==> config.mk <==
export PLATFORM = ihp-sg13g2
export DESIGN_NAME = mem_port_arbiter_flat
export DESIGN_NICKNAME = d
export VERILOG_FILES = /design/src/rtl/mem_port_arbiter_if.sv /design/src/rtl/mem_port_arbiter.sv /design/src/flat_wrapper.sv
export SDC_FILE = /design/constraint.sdc
export NUM_CORES = 1
export LEC_CHECK = 0
export ABC_AREA = 1
export BUFFER_PORTS_ARGS = -buffer_cell sg13g2_buf_4
export CORE_AREA = 30 30 236 239
export CTS_BUF_LIST = sg13g2_buf_2
export DETAILED_ROUTE_END_ITERATION = 6
export DIE_AREA = 0 0 266 269
export PLACE_DENSITY = 0.82
export SLEW_MARGIN = 20
export SYNTH_ARGS = -nofsm -noshare
export SYNTH_HDL_FRONTEND = slang
export SYNTH_SLANG_ARGS = --single-unit
==> constraint.sdc <==
create_clock -name clk -period 1.2 [get_ports clk]
set_input_delay 0.12 -clock clk [delete_from_list [all_inputs] [get_ports clk]]
set_output_delay 0.12 -clock clk [all_outputs]
set_load 0.05 [all_outputs]
==> src/rtl/mem_port_arbiter_if.sv <==
// mem_port_arbiter_if
//   Bundles the three buses around the memory-port arbiter:
//     if_*  : instruction-fetch requester (32-bit read-only, word sized)
//     dm_*  : load/store requester (64-bit, byte/half/word/dword)
//     mem_* : single-ported unified memory macro
//   Modports:
//     master : the arbiter (drives gnt/rvalid/rdata/err and mem_* requests)
//     slave  : the surrounding logic (requesters and memory model)
interface mem_port_arbiter_if;
    // Fetch requester
    logic        if_req;
    logic [63:0] if_addr;
    logic        if_gnt;
    logic        if_rvalid;
    logic [31:0] if_rdata;
    logic        if_err;

    // Load/store requester
    logic        dm_req;
    logic        dm_we;
    logic [1:0]  dm_size;
    logic [63:0] dm_addr;
    logic [63:0] dm_wdata;
    logic        dm_gnt;
    logic        dm_rvalid;
    logic [63:0] dm_rdata;
    logic        dm_err;

    // Memory macro
    logic        mem_req;
    logic        mem_we;
    logic [1:0]  mem_size;
    logic [63:0] mem_addr;
    logic [63:0] mem_wdata;
    logic        mem_ready;
    logic [63:0] mem_rdata;

    modport master (
        input  if_req, if_addr,
        output if_gnt, if_rvalid, if_rdata, if_err,
        input  dm_req, dm_we, dm_size, dm_addr, dm_wdata,
        output dm_gnt, dm_rvalid, dm_rdata, dm_err,
        output mem_req, mem_we, mem_size, mem_addr, mem_wdata,
        input  mem_ready, mem_rdata
    );

    modport slave (
        output if_req, if_addr,
        input  if_gnt, if_rvalid, if_rdata, if_err,
        output dm_req, dm_we, dm_size, dm_addr, dm_wdata,
        input  dm_gnt, dm_rvalid, dm_rdata, dm_err,
        input  mem_req, mem_we, mem_size, mem_addr, mem_wdata,
        output mem_ready, mem_rdata
    );
endinterface

==> src/rtl/mem_port_arbiter.sv <==
// mem_port_arbiter
//   Shares one single-ported memory between instruction fetch (IF) and
//   load/store (DM). One transaction is outstanding at a time. On a tie the
//   DATA_PRIORITY side wins, except that IF is forced through after losing
//   STARVE_LIMIT arbitrations in a row. A BUSY access that sees no mem_ready
//   for TIMEOUT_CYCLES cycles is aborted and answered with err=1.
//   Ports:
//     clk   : clock, rising edge
//     reset : asynchronous, active-low
//     bus   : mem_port_arbiter_if.master (fetch, load/store and memory buses)
module mem_port_arbiter #(
    parameter int DATA_PRIORITY  = 1,   // 1: DM wins ties, 0: IF wins ties
    parameter int STARVE_LIMIT   = 4,   // 1..15
    parameter int TIMEOUT_CYCLES = 64   // 2..255
) (
    input  logic                clk,
    input  logic                reset,
    mem_port_arbiter_if.master  bus
);

    typedef enum logic { IDLE, BUSY }     state_t;
    typedef enum logic { OWN_IF, OWN_DM } owner_t;

    localparam logic [3:0] STARVE_MAX = 4'(STARVE_LIMIT);
    localparam logic [7:0] TMO_LAST   = 8'(TIMEOUT_CYCLES - 1);

    state_t     state, state_n;
    owner_t     owner;
    logic [3:0] starve_cnt, starve_cnt_n;
    logic [7:0] tmo_cnt;

    logic win_if, win_dm;   // arbitration result in IDLE
    logic done, tmo;        // BUSY termination: normal / aborted

    // NOTE: every signal written here gets a default first, so no path leaves
    // a value unassigned and no latch is inferred.
    always_comb begin
        state_n      = state;
        starve_cnt_n = starve_cnt;
        win_if       = 1'b0;
        win_dm       = 1'b0;
        done         = 1'b0;
        tmo          = 1'b0;

        unique case (state)
            IDLE: begin
                if (bus.if_req && bus.dm_req) begin
                    // Starved fetch overrides the static priority.
                    if (starve_cnt == STARVE_MAX || DATA_PRIORITY == 0)
                        win_if = 1'b1;
                    else
                        win_dm = 1'b1;
                end else if (bus.if_req) begin
                    win_if = 1'b1;
                end else if (bus.dm_req) begin
                    win_dm = 1'b1;
                end

                if (win_if || win_dm)
                    state_n = BUSY;

                // Only losses while fetch is actually waiting accumulate.
                if (win_if || (win_dm && !bus.if_req))
                    starve_cnt_n = '0;
                else if (win_dm && starve_cnt != STARVE_MAX)
                    starve_cnt_n = starve_cnt + 4'd1;
            end

            BUSY: begin
                // mem_ready on the threshold cycle still counts as completion.
                if (bus.mem_ready) begin
                    done    = 1'b1;
                    state_n = IDLE;
                end else if (tmo_cnt == TMO_LAST) begin
                    tmo     = 1'b1;
                    state_n = IDLE;
                end
            end

            default: state_n = IDLE;
        endcase
    end

    // NOTE: sequential state uses non-blocking assignments so every register
    // samples pre-edge values regardless of statement order.
    always_ff @(posedge clk or negedge reset) begin
        if (!reset) begin
            state         <= IDLE;
            owner         <= OWN_IF;
            starve_cnt    <= '0;
            tmo_cnt       <= '0;
            bus.if_gnt    <= 1'b0;
            bus.if_rvalid <= 1'b0;
            bus.if_rdata  <= '0;
            bus.if_err    <= 1'b0;
            bus.dm_gnt    <= 1'b0;
            bus.dm_rvalid <= 1'b0;
            bus.dm_rdata  <= '0;
            bus.dm_err    <= 1'b0;
            bus.mem_req   <= 1'b0;
            bus.mem_we    <= 1'b0;
            bus.mem_size  <= '0;
            bus.mem_addr  <= '0;
            bus.mem_wdata <= '0;
        end else begin
            state      <= state_n;
            starve_cnt <= starve_cnt_n;

            // Grant, rvalid and err are single-cycle pulses.
            bus.if_gnt    <= win_if;
            bus.dm_gnt    <= win_dm;
            bus.if_rvalid <= (done || tmo) && owner == OWN_IF;
            bus.dm_rvalid <= (done || tmo) && owner == OWN_DM;
            bus.if_err    <= tmo && owner == OWN_IF;
            bus.dm_err    <= tmo && owner == OWN_DM;

            if (win_if) begin
                owner         <= OWN_IF;
                tmo_cnt       <= '0;
                bus.mem_req   <= 1'b1;
                bus.mem_we    <= 1'b0;
                bus.mem_size  <= 2'b10;
                bus.mem_addr  <= bus.if_addr;
                bus.mem_wdata <= '0;
            end else if (win_dm) begin
                owner         <= OWN_DM;
                tmo_cnt       <= '0;
                bus.mem_req   <= 1'b1;
                bus.mem_we    <= bus.dm_we;
                bus.mem_size  <= bus.dm_size;
                bus.mem_addr  <= bus.dm_addr;
                bus.mem_wdata <= bus.dm_wdata;
            end else if (state == BUSY) begin
                tmo_cnt <= tmo_cnt + 8'd1;
                if (done || tmo)
                    bus.mem_req <= 1'b0;
            end

            // Response data changes only when a response is issued and
            // otherwise holds its last value.
            if (owner == OWN_IF) begin
                if (done)
                    bus.if_rdata <= bus.mem_rdata[31:0];
                else if (tmo)
                    bus.if_rdata <= '0;
            end else begin
                if (done && !bus.mem_we)
                    bus.dm_rdata <= bus.mem_rdata;
                else if (done || tmo)
                    bus.dm_rdata <= '0;
            end
        end
    end

endmodule

==> src/flat_wrapper.sv <==
// flat-port wrapper written by rule: the top's interface ports become plain ports
module mem_port_arbiter_flat 
#(
    parameter int DATA_PRIORITY  = 1,                                      
    parameter int STARVE_LIMIT   = 4,           
    parameter int TIMEOUT_CYCLES = 64            
)
  (clk, reset, bus_if_req, bus_if_addr, bus_if_gnt, bus_if_rvalid, bus_if_rdata, bus_if_err, bus_dm_req, bus_dm_we, bus_dm_size, bus_dm_addr, bus_dm_wdata, bus_dm_gnt, bus_dm_rvalid, bus_dm_rdata, bus_dm_err, bus_mem_req, bus_mem_we, bus_mem_size, bus_mem_addr, bus_mem_wdata, bus_mem_ready, bus_mem_rdata);
  mem_port_arbiter_if bus_i ();
  input  logic clk;
  input  logic reset;
  input wire logic [$bits(bus_i.if_req)-1:0] bus_if_req;
  input wire logic [$bits(bus_i.if_addr)-1:0] bus_if_addr;
  output wire logic [$bits(bus_i.if_gnt)-1:0] bus_if_gnt;
  output wire logic [$bits(bus_i.if_rvalid)-1:0] bus_if_rvalid;
  output wire logic [$bits(bus_i.if_rdata)-1:0] bus_if_rdata;
  output wire logic [$bits(bus_i.if_err)-1:0] bus_if_err;
  input wire logic [$bits(bus_i.dm_req)-1:0] bus_dm_req;
  input wire logic [$bits(bus_i.dm_we)-1:0] bus_dm_we;
  input wire logic [$bits(bus_i.dm_size)-1:0] bus_dm_size;
  input wire logic [$bits(bus_i.dm_addr)-1:0] bus_dm_addr;
  input wire logic [$bits(bus_i.dm_wdata)-1:0] bus_dm_wdata;
  output wire logic [$bits(bus_i.dm_gnt)-1:0] bus_dm_gnt;
  output wire logic [$bits(bus_i.dm_rvalid)-1:0] bus_dm_rvalid;
  output wire logic [$bits(bus_i.dm_rdata)-1:0] bus_dm_rdata;
  output wire logic [$bits(bus_i.dm_err)-1:0] bus_dm_err;
  output wire logic [$bits(bus_i.mem_req)-1:0] bus_mem_req;
  output wire logic [$bits(bus_i.mem_we)-1:0] bus_mem_we;
  output wire logic [$bits(bus_i.mem_size)-1:0] bus_mem_size;
  output wire logic [$bits(bus_i.mem_addr)-1:0] bus_mem_addr;
  output wire logic [$bits(bus_i.mem_wdata)-1:0] bus_mem_wdata;
  input wire logic [$bits(bus_i.mem_ready)-1:0] bus_mem_ready;
  input wire logic [$bits(bus_i.mem_rdata)-1:0] bus_mem_rdata;
  assign bus_i.if_req = bus_if_req;
  assign bus_i.if_addr = bus_if_addr;
  assign bus_if_gnt = bus_i.if_gnt;
  assign bus_if_rvalid = bus_i.if_rvalid;
  assign bus_if_rdata = bus_i.if_rdata;
  assign bus_if_err = bus_i.if_err;
  assign bus_i.dm_req = bus_dm_req;
  assign bus_i.dm_we = bus_dm_we;
  assign bus_i.dm_size = bus_dm_size;
  assign bus_i.dm_addr = bus_dm_addr;
  assign bus_i.dm_wdata = bus_dm_wdata;
  assign bus_dm_gnt = bus_i.dm_gnt;
  assign bus_dm_rvalid = bus_i.dm_rvalid;
  assign bus_dm_rdata = bus_i.dm_rdata;
  assign bus_dm_err = bus_i.dm_err;
  assign bus_mem_req = bus_i.mem_req;
  assign bus_mem_we = bus_i.mem_we;
  assign bus_mem_size = bus_i.mem_size;
  assign bus_mem_addr = bus_i.mem_addr;
  assign bus_mem_wdata = bus_i.mem_wdata;
  assign bus_i.mem_ready = bus_mem_ready;
  assign bus_i.mem_rdata = bus_mem_rdata;
  mem_port_arbiter #(.DATA_PRIORITY(DATA_PRIORITY), .STARVE_LIMIT(STARVE_LIMIT), .TIMEOUT_CYCLES(TIMEOUT_CYCLES)) u_core (.clk(clk), .reset(reset), .bus(bus_i));
endmodule
==> impl_metrics.yaml, run 1 <==
yosys:
  synthCells: 1303
  synth.cell_area_um2: 21300
  synth_warnings: 1
  synthDistinctLibCells: 24
  syn_nets: 1567
  seq_area_frac_synth_pct: 57.0
  synth_seq_cells: 248
  syn_avg_cell_area_um2: 16.4
placed_design:
  dp_cells: 1922
  dpl_worst_slack_ns: 0.00166
  place_hpwl_mm: 55.3
  io_buffer_count: 497
  gp_congestion: 0.644
clock_network:
  insertion_delay_ns: 0.51
  cts_max_level: 4
  cts_inserted_buffers: 75
  cts_tree: "done"
  cts-root-buf: "buf_2"
  clkSlewWorstSetupHoldPaths_ns: 0.06
  ctsLongestPathBuffers: 3
  clkSinkCount: 248
sta:
  drv_slew: 0
  drv_fanout: 1
  setup_viol: 6
  hold_viol_final: 0
  slew_headroom_pct: 89.9
  fin_crit_ns: 1.24
  worst_pin_slew_ns: 0.252
  worst_slack_ns: -0.0409
  rsz0062_at_grt: "true"
  fin_crit_sh_pct: 103
  fin_worst_skew_ns: 0.0552
  max_freq_mhz: 806
critical_path:
  r2r_slack_ns: -0.04
  critPathMaxFanout: 7
  critPathLaunchType: "flip-flop"
  critPathBufInv: 4
  required_ns: 1.57
  slowest_stage: "dfrbpq_2"
  cpPeakStageDelay_ns: 0.21
  crit_path_end_kind: "flip-flop"
  path_delay_family: "simple AND/OR/NAND/NOR gates"
  path_cells: "inv_1, nor2_2, nand2_2, nand2_2, nand3_1, buf_8, buf_8, buf_4, nand2b_1, nand3_1, nand2_1"
  reg2reg_depth: 11
  crit_type: "flip-flop to flip-flop"
  r2r-end: "u_core.bus.mem_addr[22]"
  cp.arrival_ns: 1.61
  r2r-start: "u_core.starve_cnt[2]"
detailed_routing:
  firstDrtPassIters: 5
  wire_per_inst_um: 37.2
  antenna_left: 0
  vias_per_cell: 6.30
  wl_mm: 85.7
  drcViolationCount: 0
  drt-initial-drc-count: 1347
  vias: 14500
layout:
  drive_above_1_share_pct: 35.8
  multi_input_area_um2: 7240
  seqCellArea_um2: 12200
  fillers: 1340
  area_growth_pct: 64.9
  stdcell_count: 2304
  final_cell_mix: "buf_4 (516), nand2_1 (294), dlygate4sd3_1 (261), dfrbpq_1 (241), inv_1 (165)"
  final_common_cell: "buf_4"
  antennaDiodeCount: 0
  nets: 2540
floorplan:
  die_w_um: 266
  io_pins: 498
  core_um2: 42700
  rows: 55
  nWellTaps: 0
  die_h_um: 269
  initial_core_util_pct: 49.9
  dieArea_um2: 71600
power:
  powerDensity_nw_per_um2: 1030
  leakage_nw: 902
  finalPower_mw: 36.2
  max-vdd-ir-drop_v: 0.0217
hold_path:
  min_path_cells: 5
  hp-start: "bus_if_addr[31]"
  hold_path.class: "input pin to flip-flop"
  worst_hold_path.endpoint: "u_core.bus.mem_addr[31]"
grt:
  first_global_vias: 13800
  grt_max_degree: 17
  track_usage_pct: 15.1
  grt_antenna_before_repair: 0
  overflow: 0
  grt_pass1_wl_mm: 119
outcome:
  outcome: "finished with violations"
  failed_checks: "max-fanout violations, negative setup slack"
job:
  drv_cap: 0
worst min-delay path: stages:
cell     delay [ns]
buf_4          0.06
inv_1          0.05
nand4_1        0.07
nand3_1        0.11
nand2_1        0.06
where the power goes:
part	internal, mW	switching [mW]
combinational	5.81	9.76
sequential	15.4	1.52
clock	1.39	2.31
sequential cells by signal, indices dropped and copies added (netlist names):
signal	count
u_core.bus.dm_rdata	64
u_core.bus.mem_addr	64
u_core.bus.mem_wdata	64
u_core.bus.if_rdata	32
u_core.tmo_cnt	8
u_core.starve_cnt	4
u_core.bus.mem_size	2
u_core.bus.dm_err	1
u_core.bus.dm_gnt	1
u_core.bus.dm_rvalid	1
u_core.bus.if_err	1
u_core.bus.if_gnt	1
u_core.bus.if_rvalid	1
u_core.bus.mem_req	1
u_core.bus.mem_we	1
u_core.owner	1
u_core.state	1
cells in the mapped netlist (all sizes together):
| master | n | area, um2 |
|---|---|---|
| inv | 149 | 826 |
| a21o | 1 | 12.7 |
| buf | 99 | 1130 |
| nand3 | 101 | 916 |
| nor3 | 8 | 87.1 |
| dfrbpq | 248 | 12100 |
| o21ai | 71 | 644 |
| nor2b | 5 | 49.0 |
| nand2b | 65 | 590 |
| nand2 | 404 | 3310 |
| xnor2 | 1 | 14.5 |
| a22oi | 1 | 10.8 |
| nand4 | 129 | 1400 |
| nor2 | 13 | 94.3 |
| a21oi | 8 | 72.6 |
logic make-up after synthesis:
family / Yosys count / synth area share (%)
buf+inv: 248 / 9.16
xor+xnor: 1 / 0.0681
simple gates: 725 / 30.3
flops: 248 / 57.0
compound gates: 81 / 3.47
metal layers:
| layer | vias up | global-route usage [%] | part of all wire [%] | wire length, um |
|---|---|---|---|---|
| Metal5 | - | 0 | 0.17 | 142 |
| Metal3 | 1076 | 20.8 | 40 | 33900 |
| Metal1 | 6373 | - | - | - |
| Metal4 | 21 | 3.50 | 12 | 10100 |
| Metal2 | 7036 | 38.4 | 49 | 41600 |
cell type report:
| type | instances | share of cell area (%) |
|---|---|---|
| Clock buffer | 81 | 2.09 |
| Inverter | 149 | 2.36 |
| Multi-Input combinational cell | 807 | 20.6 |
| Timing Repair Buffer | 995 | 39.9 |
| Clock inverter | 24 | 0.392 |
| Sequential cell | 248 | 34.6 |
worst max path at each step:
stage | to | slack, ns | startpoint | depth (start not counted)
4_1_cts | u_core.bus.mem_addr[53] | 0.02 | u_core.state | 7
6_report | u_core.bus.mem_addr[22] | -0.04 | u_core.starve_cnt[2] | 11
3_5_place_dp | u_core.bus.mem_wdata[22] | 0.002 | bus_if_req | 7
3_3_place_gp | u_core.bus.mem_wdata[59] | 0.04 | bus_if_req | 7
2_1_floorplan | u_core.bus.dm_rdata[14] | 0.21 | u_core.state | 9
5_1_grt | u_core.bus.mem_addr[22] | -0.10 | u_core.starve_cnt[2] | 11
metrics by stage:
stage                     hold WS (ns)  cell area, um2  util [%]  TNS, ns
after floorplan                  0.217           21300         -        0
after global placement           0.278           29600      69.3        0
final                           0.0828           35100      82.3   -0.107
after detailed placement         0.281           29600      69.3        0
after global routing           0.00944           35100      82.3   -0.891
after CTS                     0.000326           34700      81.2        0
timing repair:
item | 4_1_cts | 5_1_grt
pin swaps | 0 | 16
hold buffers | 257 | 4
endpoints found under the hold margin | 238 | 5
endpoints found under the setup margin | 1 | 135
setup buffers | 0 | 16
resized for setup | 1 | 63
(Power assumes the default switching activity.)
==> run 2, diff against run 1 <==
- BUFFER_PORTS_ARGS: -buffer_cell sg13g2_buf_4 -> -buffer_cell sg13g2_buf_1
- clock period: 1.2 -> 1.4 ns (I/O delays scaled with it)
==> run 2 against run 1 <==
The run now ends clean. Total power fell by 23%. Setup slack improved by 0.095 ns. Via count fell by 4.0%. Critical path depth fell by 4. Cell area fell by 13%. Utilization fell by 11 points. Cell count fell by 1.8%. Critical path type unchanged. Critical endpoint is now u_core.bus.mem_addr[24]. Largest cell class is now sequential cells. Largest power group unchanged.
==> impl_metrics.yaml, run 2 (same netlist as run 1, synthesis figures left out) <==
clock_network:
  cts_inserted_buffers: 65
  ctsLongestPathBuffers: 3
  cts_max_level: 3
  clkSlewWorstSetupHoldPaths_ns: 0.06
  insertion_delay_ns: 0.46
  clkSinkCount: 248
  cts_tree: "done"
  cts-root-buf: "buf_2"
floorplan:
  die_w_um: 266
  rows: 55
  nWellTaps: 0
  io_pins: 498
  initial_core_util_pct: 49.9
  core_um2: 42700
  dieArea_um2: 71600
  die_h_um: 269
detailed_routing:
  wl_metal2_mm: 37.9
  drt-initial-drc-count: 1316
  antenna_left: 0
  route.metal4.wl_mm: 8.94
  vias: 13900
  vias_per_cell: 6.15
  wire_per_inst_um: 34.8
  drcViolationCount: 0
  wl_metal3_mm: 31.7
  firstDrtPassIters: 5
  wl_mm: 78.7
sta:
  fin_crit_sh_pct: 96.2
  worst_pin_slew_ns: 0.290
  fin_worst_skew_ns: 0.0322
  max_freq_mhz: 743
  slew_headroom_pct: 88.4
  setup_viol: 0
  drv_fanout: 0
  drv_slew: 0
  fin_crit_ns: 1.35
  hold_slack_ns: 0.0127
  hold_viol_final: 0
grt:
  grt_max_degree: 9
  first_global_vias: 13600
  grt_pass1_wl_mm: 111
  track_usage_pct: 13.9
  overflow: 0
  grt_antenna_before_repair: 0
critical_path:
  required_ns: 1.75
  cp.arrival_ns: 1.70
  crit_path_end_kind: "flip-flop"
  critPathMaxFanout: 8
  critPathLaunchType: "flip-flop"
  crit_type: "flip-flop to flip-flop"
placed_design:
  place_hpwl_mm: 52.5
  io_buffer_count: 497
  gp_congestion: 0.641
  dpl-instance-area_um2: 25500
layout:
  fillers: 1718
  final_cell_mix: "buf_1 (663), nand2_1 (299), dlygate4sd3_1 (252), dfrbpq_1 (244), inv_1 (171)"
  final_common_cell: "buf_1"
  nets: 2497
  top_regs: "u_core.bus.dm_rdata: 64 flops, u_core.bus.mem_addr: 64 flops, u_core.bus.mem_wdata: 64 flops"
  final_core_util_pct: 71.4
  antennaDiodeCount: 0
  area_growth_pct: 43.1
  postLayoutCellArea_um2: 30500
  drive_above_1_share_pct: 10.3
job:
  drv_cap: 0
power:
  powerDensity_nw_per_um2: 916
  finalPower_mw: 27.9
  max-vdd-ir-drop_v: 0.0183
  leakage_nw: 1040
outcome:
  outcome: "finished, final reports clean"
hold_path:
  hold_path.class: "input pin to flip-flop"
==> run 2: cell types whose count changed in the layout (fill, tap and decap cells not counted), moves of 5 or more <==
cell	before	now
buf_8	34	6
buf_2	142	93
nand2_2	110	105
buf_4	516	13
buf_1	122	663
inv_1	165	171
dlygate4sd3_1	261	252
nand2_1	294	299
==> run 2: area by class of cell <==
class,count,area (um2),share of cell area (%)
clock buffer,65,590,1.93
inverter,149,826,2.71
multi-input combinational,807,7210,23.7
sequential,248,12200,39.9
clock inverter,32,189,0.619
timing repair buffer,962,9510,31.2
==> run 2: path summary, 6_finish.rpt <==
| path | from | to | slack [ns] | cells past startpoint |
|---|---|---|---|---|
| setup / recovery | u_core.state | u_core.bus.mem_addr[24] | 0.05 | 7 |
| hold / removal | bus_if_addr[43] | u_core.bus.mem_addr[43] | 0.01 | 5 |
| setup reg to reg | u_core.state | u_core.bus.mem_addr[24] | 0.05 | 7 |
| hold reg to reg | u_core.bus.dm_rdata[15] | u_core.bus.dm_rdata[15] | 0.29 | 2 |
| max in group asynchronous | reset | u_core.bus.mem_wdata[32] | 0.44 | 5 |
| min in group asynchronous | reset | u_core.bus.mem_addr[62] | 0.41 | 3 |
==> run 2: timing repair <==
| item | 4_1_cts | 5_1_grt |
|---|---|---|
| hold endpoints to repair | 229 | 12 |
| gates resized for setup | 0 | 7 |
| endpoints found under the setup margin | 0 | 34 |
| setup buffers | 0 | 6 |
| hold buffers | 244 | 9 |
==> run 2: per-stage QoR <==
| stage | TNS, ns | instances | worst slack, ns |
|---|---|---|---|
| floorplan | 0 | 1303 | 0.411 |
| global placement | 0 | 1908 | 0.120 |
| detailed placement | 0 | 1908 | 0.0683 |
| CTS | 0 | 2249 | 0.0293 |
| global route | -0.0215 | 2263 | -0.0215 |
| finish | 0 | 2263 | 0.0538 |
==> run 2: layer usage <==
layer   part of all wire, %  global-route usage (%)  vias up
Metal4                   11                    3.17       27
Metal3                   40                    19.3      993
Metal5                 0.24                  0.0439        -
Metal2                   48                    35.1     6623
Metal1                    -                       -     6283
==> run 2: report_power, final <==
part | switching [mW] | internal [mW]
Sequential | 1.14 | 13.2
Clock | 1.86 | 0.991
Combinational | 8.01 | 2.71
Total | 11.0 | 16.9
==> run 2: worst max-delay path: stages, from the launching register on <==
cell	delay (ns)
dfrbpq_1	0.21
inv_4	0.06
buf_1	0.17
buf_1	0.20
buf_1	0.21
nand4_1	0.22
nand3_1	0.10
nand2_1	0.07
==> run 3, diff against run 2 <==
- PLACE_DENSITY: 0.82 -> 0.8
- RECOVER_POWER: default -> 100
==> run 3 against run 2 <==
The flow now finishes with violations (max-fanout violations). Clock power grew 10%. Cell area grew 0.54%. Highest routed layer unchanged. Die area is the same. Non-clock buffer count grew 9. Hold slack gained 0.086 ns. Cell count grew 1.1%. Critical path type unchanged.
==> impl_metrics.yaml, run 3 (same netlist as run 1, synthesis figures left out) <==
layout:
  postLayoutCellArea_um2: 30600
  antennaDiodeCount: 0
  final_common_cell: "buf_1"
  nets: 2517
  drive_above_1_share_pct: 10.5
  final_cell_mix: "buf_1 (672), nand2_1 (300), dlygate4sd3_1 (261), dfrbpq_1 (248), inv_1 (168)"
  area_growth_pct: 43.8
  top_regs: "u_core.bus.dm_rdata: 64 flops, u_core.bus.mem_addr: 64 flops, u_core.bus.mem_wdata: 64 flops"
critical_path:
  reg2reg_depth: 10
  cp.arrival_ns: 1.71
  critPathMaxFanout: 8
  critPathLaunchType: "flip-flop"
  crit_path_end_kind: "flip-flop"
  required_ns: 1.74
  crit_type: "flip-flop to flip-flop"
placed_design:
  io_buffer_count: 497
  place_hpwl_mm: 51.9
  dpl-instance-area_um2: 25500
  gp_congestion: 0.640
  dpl_worst_slack_ns: 0.0867
detailed_routing:
  drt-initial-drc-count: 1443
  wire_per_inst_um: 34.2
  firstDrtPassIters: 5
  drcViolationCount: 0
  vias: 14200
  vias_per_cell: 6.20
  wl_mm: 78.3
  antenna_left: 0
power:
  powerDensity_nw_per_um2: 920
  p_sw_share_pct: 39.4
  max-vdd-ir-drop_v: 0.0311
  p_seq_share_pct: 50.8
  p_switching_mw: 11.1
  pwr-share-clk_pct: 11.2
  power_frac_comb_pct: 38.0
  leakage_nw: 1020
  intPower_mw: 17.1
sta:
  max_freq_mhz: 730
  drv_slew: 0
  hold_viol_final: 0
  drv_fanout: 1
  fin_crit_ns: 1.37
  slew_headroom_pct: 88.5
  fin_worst_skew_ns: 0.0506
  setup_tns_ns: 0
  worst_pin_slew_ns: 0.289
  setup_viol: 0
  worst_slack_ns: 0.0306
  fin_crit_sh_pct: 97.8
job:
  drv_cap: 0
floorplan:
  dieArea_um2: 71600
  die_h_um: 269
  die_w_um: 266
  rows: 55
  io_pins: 498
  core_um2: 42700
  initial_core_util_pct: 49.9
  nWellTaps: 0
grt:
  track_usage_pct: 13.9
  grt_antenna_before_repair: 0
  first_global_vias: 13700
  grt_pass1_wl_mm: 111
  grt_max_degree: 17
  overflow: 0
outcome:
  failed_checks: "max-fanout violations"
  outcome: "finished with violations"
hold_path:
  min_path_cells: 4
  hold_path.class: "input pin to flip-flop"
clock_network:
  cts_tree: "done"
  insertion_delay_ns: 0.49
  cts_inserted_buffers: 76
  cts-root-buf: "buf_2"
  cts_max_level: 4
  clkSlewWorstSetupHoldPaths_ns: 0.06
  clkSinkCount: 248
  ctsLongestPathBuffers: 3
run 3: layout make-up:
| class | instances | area (um2) |
|---|---|---|
| clock inverter | 31 | 187 |
| fill | 1753 | 12100 |
| clock buffer | 81 | 735 |
| inverter | 149 | 826 |
| timing repair buffer | 971 | 9540 |
| sequential | 248 | 12100 |
| multi-input combinational | 807 | 7210 |
run 3: critical path: stages, from the launching register on:
cell	delay, ns
dfrbpq_1	0.20
inv_1	0.04
nor2_1	0.07
nand2_1	0.09
nand2_2	0.07
buf_2	0.15
buf_1	0.16
buf_1	0.18
nand4_1	0.13
nand3_1	0.08
nand2_1	0.08
run 3: final timing paths:
| check | slack [ns] | end | startpoint |
|---|---|---|---|
| setup / recovery | 0.03 | u_core.bus.mem_addr[23] | u_core.starve_cnt[2] |
| hold / removal | 0.1 | u_core.starve_cnt[3] | bus_if_req |
| setup reg to reg | 0.03 | u_core.bus.mem_addr[23] | u_core.starve_cnt[2] |
| hold reg to reg | 0.29 | u_core.bus.dm_rdata[14] | u_core.bus.dm_rdata[14] |
| max in group asynchronous | 0.32 | u_core.bus.mem_wdata[44] | reset |
| min in group asynchronous | 0.50 | u_core.bus.mem_addr[16] | reset |
run 3: power by group through the flow:
stage	combinational, mW	sequential [mW]	clock, mW
6_report	10.7	14.3	3.15
5_1_grt	11.3	14.5	3.43
4_1_cts	10.4	14.2	3.01
3_5_place_dp	9.93	14.3	0
3_3_place_gp	9.76	14.2	0
2_1_floorplan	2.75	18.4	0
run 3: layer usage:
metal	up-vias	part of all wire, %	GRT usage (%)	routed length (um)
Metal5	-	0.079	0	62
Metal4	10	12	3.34	9350
Metal3	1091	41	19.7	32100
Metal2	6736	47	34.3	36800
Metal1	6331	-	-	-
run 3: metrics by stage:
step	total power, mW	utilization [%]	hold slack [ns]	cells
detailed placement	24.3	59.7	0.277	1910
global placement	24.0	59.7	0.274	1908
CTS	27.6	71.7	0.00320	2281
global route	29.2	71.8	0.0394	2287
finish	28.2	71.8	0.0991	2287
floorplan	21.1	-	0.237	1303
run 3: what timing repair did:
| action | CTS | global route |
|---|---|---|
| hold endpoints to repair | 230 | 2 |
| hold buffers | 259 | 2 |
| endpoints found under the setup margin | 0 | 62 |
| resized for setup | 0 | 9 |
| setup buffers | 0 | 4 |
